File: config.mk
export PLATFORM = ihp-sg13g2
export DESIGN_NAME = cpa_segmented_adder
export DESIGN_NICKNAME = d
export VERILOG_FILES = /design/src/rtl/cpa_pkg.sv /design/src/rtl/cpa_cla16.sv /design/src/rtl/lookahead_generator_x4.sv /design/src/rtl/cpa_segmented_adder.sv
export SDC_FILE = /design/constraint.sdc
export NUM_CORES = 2
export LEC_CHECK = 0
export BUFFER_PORTS_ARGS = -buffer_cell sg13g2_buf_2
export CORE_ASPECT_RATIO = 1.2
export CORE_MARGIN = 25
export CORE_UTILIZATION = 45
export DETAILED_ROUTE_END_ITERATION = 7
export HOLD_SLACK_MARGIN = 0.08
export PLACE_DENSITY = 0.7
export RECOVER_POWER = 100
export SLEW_MARGIN = 20
export SYNTH_ARGS = -nofsm -noshare
export SYNTH_HDL_FRONTEND = slang
export SYNTH_SLANG_ARGS = --single-unit
File: constraint.sdc
create_clock -name clk -period 1.9 [get_ports clk]
set_input_delay 0.285 -clock clk [delete_from_list [all_inputs] [get_ports clk]]
set_output_delay 0.285 -clock clk [all_outputs]
set_load 0.1 [all_outputs]
File: src/rtl/cpa_pkg.sv
// Shared state encoding and sizing helpers for the segmented carry-propagate adder.
package cpa_pkg;

   typedef enum logic [1:0] {
      IDLE,
      RUN,
      DONE
   } cpaState_t;

   function automatic int calcNseg(input int dataW, input int segW);
      return dataW / segW;
   endfunction

   // A single-segment build still needs a 1-bit counter to keep the port widths legal.
   function automatic int calcCntW(input int nseg);
      return (nseg > 1) ? $clog2(nseg) : 1;
   endfunction

endpackage

File: src/rtl/cpa_cla16.sv
// 16-bit two-level carry-lookahead adder: four leaf lookahead cells under one root cell.
module cpa_cla16 (
   input  logic [15:0] i_a,
   input  logic [15:0] i_b,
   input  logic        i_cin,
   output logic [15:0] o_sum,
   output logic        o_p,
   output logic        o_g,
   output logic        o_cout
);

   logic [15:0] w_p;
   logic [15:0] w_g;
   logic [15:0] w_c;
   logic [3:0]  w_leafP;
   logic [3:0]  w_leafG;
   logic [3:0]  w_rootC;

   assign w_p = i_a ^ i_b;
   assign w_g = i_a & i_b;

   // The root resolves the carry into each nibble; each leaf then resolves its own bits.
   for (genvar i = 0; i < 4; i++) begin : g_leaf
      lookahead_generator_x4 u_leaf (
         .i_p   (w_p[4*i +: 4]),
         .i_g   (w_g[4*i +: 4]),
         .i_cin (w_rootC[i]),
         .o_c   (w_c[4*i +: 4]),
         .o_pg  (w_leafP[i]),
         .o_gg  (w_leafG[i])
      );
   end

   lookahead_generator_x4 u_root (
      .i_p   (w_leafP),
      .i_g   (w_leafG),
      .i_cin (i_cin),
      .o_c   (w_rootC),
      .o_pg  (o_p),
      .o_gg  (o_g)
   );

   assign o_sum  = w_p ^ w_c;
   assign o_cout = o_g | (o_p & i_cin);

endmodule

File: src/rtl/lookahead_generator_x4.sv
// Four-bit carry-lookahead cell: per-position carries plus group propagate/generate.
module lookahead_generator_x4 (
   input  logic [3:0] i_p,
   input  logic [3:0] i_g,
   input  logic       i_cin,
   output logic [3:0] o_c,
   output logic       o_pg,
   output logic       o_gg
);

   // o_c[n] is the carry into position n, so o_c[0] is simply the incoming carry.
   assign o_c[0] = i_cin;
   assign o_c[1] = i_g[0] | (i_p[0] & i_cin);
   assign o_c[2] = i_g[1] | (i_p[1] & i_g[0]) | (i_p[1] & i_p[0] & i_cin);
   assign o_c[3] = i_g[2] | (i_p[2] & i_g[1]) | (i_p[2] & i_p[1] & i_g[0])
                 | (&i_p[2:0] & i_cin);

   assign o_pg = &i_p;
   assign o_gg = i_g[3] | (i_p[3] & i_g[2]) | (i_p[3] & i_p[2] & i_g[1])
               | (&i_p[3:1] & i_g[0]);

endmodule

File: src/rtl/cpa_segmented_adder.sv
// Multi-cycle wide adder, SEG_W bits per cycle with a registered inter-segment carry.
// Optional subtract mode (in_sub port) is enabled by defining CPA_SUB_EN.
module cpa_segmented_adder
   import cpa_pkg::*;
#(
   parameter int DATA_W = 256,
   parameter int SEG_W  = 64
) (
   input  logic              clk,
   input  logic              rst,
   input  logic              in_valid,
   output logic              in_ready,
   input  logic [DATA_W-1:0] in_a,
   input  logic [DATA_W-1:0] in_b,
   input  logic              in_cin,
`ifdef CPA_SUB_EN
   input  logic              in_sub,
`endif
   output logic              out_valid,
   input  logic              out_ready,
   output logic [DATA_W-1:0] out_sum,
   output logic              out_cout
);

   localparam int NSEG  = calcNseg(DATA_W, SEG_W);
   localparam int CNT_W = calcCntW(NSEG);
   localparam int NGRP  = SEG_W / 16;

   cpaState_t          r_state;
   logic [CNT_W-1:0]   r_cnt;
   logic               r_carry;
   logic [DATA_W-1:0]  r_opA;
   logic [DATA_W-1:0]  r_opB;
   logic [DATA_W-1:0]  r_sum;

   logic [SEG_W-1:0]        w_segSum;
   logic [NGRP:0]           w_grpCarry;
   logic [NGRP-1:0]         w_grpP;
   logic [NGRP-1:0]         w_grpG;
   logic [DATA_W+SEG_W-1:0] w_sumShift;
   logic [DATA_W-1:0]       w_bCapture;
   logic                    w_carryCapture;

   assign w_grpCarry[0] = r_carry;

   // Groups ripple their carries combinationally inside one segment.
   for (genvar k = 0; k < NGRP; k++) begin : g_grp
      cpa_cla16 u_cla (
         .i_a    (r_opA[16*k +: 16]),
         .i_b    (r_opB[16*k +: 16]),
         .i_cin  (w_grpCarry[k]),
         .o_sum  (w_segSum[16*k +: 16]),
         .o_p    (w_grpP[k]),
         .o_g    (w_grpG[k]),
         .o_cout (w_grpCarry[k+1])
      );
   end

   // New segment enters at the top so after NSEG steps segment 0 lands at the bottom.
   assign w_sumShift = {w_segSum, r_sum};

`ifdef CPA_SUB_EN
   assign w_bCapture     = in_sub ? ~in_b : in_b;
   assign w_carryCapture = in_sub ? 1'b1 : in_cin;
`else
   assign w_bCapture     = in_b;
   assign w_carryCapture = in_cin;
`endif

   always_ff @(posedge clk) begin
      if (rst) begin
         r_state <= IDLE;
         r_cnt   <= '0;
         r_carry <= 1'b0;
         r_opA   <= '0;
         r_opB   <= '0;
         r_sum   <= '0;
      end else begin
         case (r_state)
            IDLE: begin
               if (in_valid) begin
                  r_opA   <= in_a;
                  r_opB   <= w_bCapture;
                  r_carry <= w_carryCapture;
                  r_cnt   <= '0;
                  r_state <= RUN;
               end
            end
            RUN: begin
               r_sum   <= w_sumShift[DATA_W+SEG_W-1:SEG_W];
               r_opA   <= r_opA >> SEG_W;
               r_opB   <= r_opB >> SEG_W;
               r_carry <= w_grpCarry[NGRP];
               r_cnt   <= r_cnt + CNT_W'(1);
               if (r_cnt == CNT_W'(NSEG - 1)) begin
                  r_state <= DONE;
               end
            end
            DONE: begin
               if (out_ready) begin
                  r_state <= IDLE;
               end
            end
            default: r_state <= IDLE;
         endcase
      end
   end

   assign in_ready  = (r_state == IDLE) && !rst;
   assign out_valid = (r_state == DONE);
   assign out_sum   = r_sum;
   assign out_cout  = r_carry;

endmodule

## Word-level counts from Yosys, hierarchy flattened

Cells that the tools add are included.

- Register bits: 773
- Input bits: 517
- Output and inout bits: 259
- Logic and storage cells: 531

- Add/subtract/negate cells: 1
- Equality and inequality tests: 6
- Multiplexer cells: 12
- Bitwise operators: 440
- Reduce and logical (&&, ||, !) cells: 66

Operator list:

| cell | number |
|---|---|
| 256-bit case mux with 2 select lines | 2 |
| 256-bit 2-to-1 mux | 2 |
| 1-bit bitwise AND | 244 |
| 1-bit bitwise OR | 184 |
| 16-bit XOR | 8 |
| 3-bit AND reduction | 33 |
| 12-bit AND reduction | 8 |
| 16-bit bitwise AND | 4 |
| 16-bit AND reduction | 4 |
| 4-bit AND reduction | 16 |
| 2-bit 2-to-1 mux | 4 |
| 2-bit case mux with 3 select lines | 1 |
| 2-bit == test, second input constant | 2 |
| 2-bit != test, second input constant | 2 |
| 2-bit case mux with 2 select lines | 1 |
| 2-bit by 1-bit adder with 2-bit output, second input constant | 1 |
| 2-bit by 1-bit == test with 1-bit output, second input constant | 1 |
| 2-bit zero test | 1 |
| 2-bit by 1-bit != test with 1-bit output, second input constant | 1 |
| 1-bit case mux with 2 select lines | 1 |
| 2-bit AND reduction | 1 |
| 2-bit nonzero test | 1 |
| 1-bit logical AND | 1 |
| 1-bit zero test | 1 |
| 1-bit 2-to-1 mux | 1 |

## Logic depth before layout (Yosys ltp)

- Depth in word-level cells: 19
- Depth in mapped cells: 18
- Depth with buffers taken out: 12

## Modules after synthesis

A second synthesis with hierarchy kept.

- Cell total of the unflattened synthesis: 4348
- Area total of the unflattened synthesis: 79951.5 um^2

By module, submodules not included:

| module | instances | cells an instance | area an instance (um^2) | seq. area each (um^2) |
|---|---|---|---|---|
| cpa_segmented_adder | 1 | 3912 | 75139.7 | 37868.3 |
| cpa_cla16 | 4 | 49 | 622.3 | 0.0 |
| lookahead_generator_x4 | 20 | 12 | 116.1 | 0.0 |

## Worst setup path after synthesis

No wires, ideal clock.

- Kind: register to register
- Start point: register r_carry, in the netlist out_cout
- End point: register r_sum[223], in the netlist out_sum[223]
- Library setup time: 117 ps
- Data arrival time: 2039 ps
- Required time: 1783 ps
- Path slack: -256 ps
- Stages on the path, launching flop included: 18
- Buffers on the path: 5
- Period minus slack after synthesis: 2156 ps
- Path through: dfrbpq_1 a21oi_1 nor3_1 a22oi_1 buf_4 or2_1 buf_4 a21o_1 a21o_1 buf_1 nand3_1 buf_2 o21ai_1 buf_2 a21oi_1 o21ai_1 a221oi_1 a21o_1

- Cells in the longest elaborated chain, start to end: 7

Ends and longest elaborated chain:

| item | line | source |
|---|---|---|
| from (decl) | cpa_segmented_adder.sv:31 | `logic r_carry;` |
| from (signal assigned) | cpa_segmented_adder.sv:84 | `r_carry <= w_carryCapture;` |
| from (signal assigned) | cpa_segmented_adder.sv:93 | `r_carry <= w_grpCarry[NGRP];` |
| 1-bit bitwise AND | cpa_cla16.sv:44 | `assign o_cout = o_g \| (o_p & i_cin);` |
| 1-bit bitwise OR | cpa_cla16.sv:44 |  |
| 1-bit bitwise AND | lookahead_generator_x4.sv:16 | `\| (&i_p[2:0] & i_cin);` |
| 1-bit bitwise OR | lookahead_generator_x4.sv:16 |  |
| 1-bit bitwise AND | lookahead_generator_x4.sv:16 |  |
| 1-bit bitwise OR | lookahead_generator_x4.sv:16 |  |
| 16-bit XOR | cpa_cla16.sv:43 | `assign o_sum = w_p ^ w_c;` |
| to (signal assigned) | cpa_segmented_adder.sv:90 | `r_sum <= w_sumShift[DATA_W+SEG_W-1:SEG_W];` |
| to (decl) | cpa_segmented_adder.sv:34 | `logic [DATA_W-1:0] r_sum;` |

No other way between the ends.
A chain may end at the register's enable or synchronous reset.

## Worst setup path after layout

- Start point: register r_opB[20]
- End point: register r_sum[217], in the netlist out_sum[217]

- Cells in the longest elaborated chain, start to end: 8
- Elaborated cells between the ends (all ways): 13
- Those cells by class: 12 x bitwise; 1 x reduce/logical

Ends and longest elaborated chain:

| item | line | source |
|---|---|---|
| from (decl) | cpa_segmented_adder.sv:33 | `logic [DATA_W-1:0] r_opB;` |
| from (signal assigned) | cpa_segmented_adder.sv:83 | `r_opB <= w_bCapture;` |
| from (signal assigned) | cpa_segmented_adder.sv:92 | `r_opB <= r_opB >> SEG_W;` |
| 16-bit XOR / 16-bit bitwise AND (equally long branches) | cpa_cla16.sv:19, cpa_cla16.sv:20 |  |
| 4-bit AND reduction / 1-bit bitwise AND (equally long branches) | lookahead_generator_x4.sv:18, lookahead_generator_x4.sv:20 |  |
| 1-bit bitwise AND / 1-bit bitwise OR (equally long branches) | lookahead_generator_x4.sv:14, lookahead_generator_x4.sv:20 |  |
| 1-bit bitwise OR / 1-bit bitwise AND (equally long branches) | lookahead_generator_x4.sv:14 | `assign o_c[2] = i_g[1] \| (i_p[1] & i_g[0]) \| (i_p[1] & i_p[0] & i_cin);` |
| 1-bit bitwise OR * | lookahead_generator_x4.sv:14 |  |
| 1-bit bitwise AND * | lookahead_generator_x4.sv:13 | `assign o_c[1] = i_g[0] \| (i_p[0] & i_cin);` |
| 1-bit bitwise OR * | lookahead_generator_x4.sv:13 |  |
| 16-bit XOR * | cpa_cla16.sv:43 |  |

Mark *: on every way between the ends. The rest lies on a longest branch, timed or not.

==> impl_metrics.toml <==
[floorplanning]
fp.dieW_um = 414.0
coreArea_um2 = 158000
initial_core_util = 0.4529
die-height_um = 486.8
dieArea_um2 = 201500
rows = 115
taps = 0
io_pins = 776

[run]
cap_viol_max_count = 0

[power_and_ir_drop]
p_total_uw = 43180
power.leakage_uw = 4.424
peakVddDrop_mv = 29.38
powerDensity_nw_per_um2 = 453.3

[timing]
hold_viol = 0
drv_fanout = 1
holdWs_ns = 0.1766
setup_viol = 57
slew_viol_final = 0
grt_setup_unrepaired = "true"
fmax_mhz = 479.8
finalCritPeriodShare = 1.097
finClkSkew_ns = 0.008381
worst_slack_ns = -0.1844
relSlewSlack = 0.7981
worst_pin_slew_ns = 0.5062
fin_crit_ns = 2.084

[synth]
synth-seq-cells = 773
synthTopCellsByCount = "1285 x nand2_1, 1039 x a21oi_1, 773 x dfrbpq_1, 620 x nor2_1, 418 x buf_1"
yosysTopAreaCell = "dfrbpq_1"
syn-cell-area_um2 = 71540
yosysTopAreaCellShare = 0.5294
yosys_most_used_dff = "dfrbpq_1"
yosysMostFrequentCell = "nand2_1"
ys_seq_area_frac = 0.5294
yosys_warnings = 1
synthCells = 4797
synth.avg_cell_area_um2 = 14.91
ys_top_cells_by_area = "dfrbpq_1 53%, a21oi_1 13%, nand2_1 13%, nor2_1 6.3%, buf_1 4.2%"
synth_cell_type_count = 40

[placement]
place_congestion = 0.6014
place_hpwl_mm = 170.1
port_buffers = 775

[clock_tree]
cts_tree = "done"
numCtsBuffers = 114
cts_root_buf = "buf_16"
cts.path.max_buffers = 3
clock_latency_ns = 0.36
h-tree-depth = 4
clkTransAtPathRegs_ns = 0.02
cts_sinks = 773

[routing]
final_antenna_net_count = 0
wl_mm = 205.3
dr.pass1.iters = 5
drt_iter0_markers = 2870
via_per_inst = 5.569
vias = 39244
wire_per_inst_um = 29.14
drc = 0

[hold_path]
hold_path_depth = 3
holdPathEnd = "r_state[1]"
min_from = "out_ready"
hold_path_class = "input port to register"

[cells_and_area]
antenna_cells = 0
fillers = 8563
drive_above_1_share = 0.1164
final_util = 0.6031
nets = 7550
area_delta_synth_final_pct = 33.16

[setup_path]
reg2regPathDepth = 22
start_kind = "register"
required_ns = 2.13
crit_chain = "buf_2, and2_1, a221oi_1, o21ai_1, buf_2, buf_1, nor3_2, a21o_1, buf_1, buf_1, buf_2, buf_1, buf_1, buf_1, buf_1, buf_1, buf_1, buf_1, a21oi_2, xnor2_1, nand2_1, a21oi_1"
reg2reg_slack_ns = -0.18
crit_buf_inv = 13
crit_top_cell = "buf_1"
cp_max_fo = 3
end_kind = "register"
cpPeakStageDelay_ns = 0.19
crit_family = "buffers and inverters"
path_class = "register to register"
reg2reg_to = "out_sum[217]"
cp_data_arrival_time_ns = 2.32
timing.rr.start = "r_opB[20]"
crit_slowest_cell = "dfrbpq_2"

[global_route]
grtUsageTotal = 0.1279
grt_pass1_vias = 38516
grt_pass1_wl_mm = 293.8
antenna_found_initial = 0
grt_max_degree = 17
grt-ovfl-total = 0

[outcome]
violations = "fanout limit, setup timing"
status = "finished, violations left"
worst register-to-register path, stage delays in order, from the launching register on:
cell,delay [ns]
dfrbpq_2,0.19
buf_2,0.08
and2_1,0.09
a221oi_1,0.07
o21ai_1,0.19
buf_2,0.14
buf_1,0.08
nor3_2,0.03
a21o_1,0.14
buf_1,0.08
buf_1,0.06
buf_2,0.07
buf_1,0.06
buf_1,0.06
buf_1,0.06
buf_1,0.06
buf_1,0.06
buf_1,0.06
buf_1,0.07
a21oi_2,0.07
xnor2_1,0.11
nand2_1,0.07
a21oi_1,0.07
timing repair:
action                                 in CTS  in global routing
cloned                                      0                  0
endpoints found under the hold margin     124                  4
setup buffers                              30                 47
gates resized for setup                    27                 57
hold buffers                              124                  4
setup endpoints to repair                  32                 68
pin swaps                                  56                 81
state kept, by name (all words and copies together), names as in the netlist:
name / count
r_state: 2
r_cnt: 2
r_opB: 256
r_opA: 256
out_sum: 256
out_cout: 1
worst max-delay path by stage:
stage	start	end	slack [ns]	depth (start not counted)
floorplan	out_cout	out_sum[223]	-0.03	17
global placement	r_opB[21]	out_cout	-0.15	14
detailed placement	r_opA[24]	out_cout	-0.20	13
CTS	r_opB[25]	out_sum[234]	-0.12	14
global route	r_opA[20]	out_sum[217]	-0.30	22
finish	r_opB[20]	out_sum[217]	-0.18	22
cells in the final DEF (no fill, tap or decap), drive strengths merged:
master       netlist  layout
and2              26      26
a21oi           1043    1043
dlygate4sd3        0     128
nor4               3       3
dfrbpq           773     773
a221oi            10      10
nor2b              9       9
nand4              7       7
a21o              22      22
and3               5       5
and4               3       3
buf              480    1830
o21ai             73      73
nand3b             4       4
nand2           1286    1286
or3               13      13
mux2               2       2
nand2b            10      10
xor2              43      43
nand3             36      36
inv               32      32
xnor2             75      75
or4                4       4
tiehi              1     773
or2               23      23
nor2             622     622
a22oi            151     151
nor3              41      41
stage by stage:
step	cells	setup TNS, ns	cell area (µm²)	setup slack, ns
finish	7047	-2.892	95260	-0.1844
global route	7047	-44.24	95260	-0.3006
detailed placement	6726	-2.476	87320	-0.2047
floorplan	5569	-0.06357	77200	-0.03036
CTS	7010	-1.264	95540	-0.1207
global placement	6723	-1.376	87290	-0.1543
cell type report:
cell class | count | area (µm²) | share of cell area
sequential | 773 | 37910 | 0.3979
inverter | 32 | 176.0 | 0.001847
tie | 773 | 5610 | 0.05889
clock buffer | 130 | 5875 | 0.06167
multi-input combinational | 3511 | 29910 | 0.3140
timing repair buffer | 1828 | 15780 | 0.1657
cell families after synthesis:
family                    share of synthesized area
other                                     0.0001015
AOI/OAI and AO/OA                            0.1707
xor gates and xnor gates                    0.02394
buffers and inverters                       0.05562
muxes                                     0.0005073
and+or+nand+nor                              0.2198
DFF                                          0.5294
routing by layer:
layer	GRT usage	up-vias	wire, µm
Metal1	-	20133	-
Metal2	0.3133	17876	104000
Metal3	0.2015	1227	89950
Metal4	0.007855	8	11390
Metal5	0	-	16
where the power goes:
group / total (µW) / internal, µW / switching [µW]
Sequential: 23500 / 23100 / 419
Combinational: 4710 / 1630 / 3080
Clock: 14900 / 9870 / 5050
Note: power is estimated with default switching activity, not from simulation.
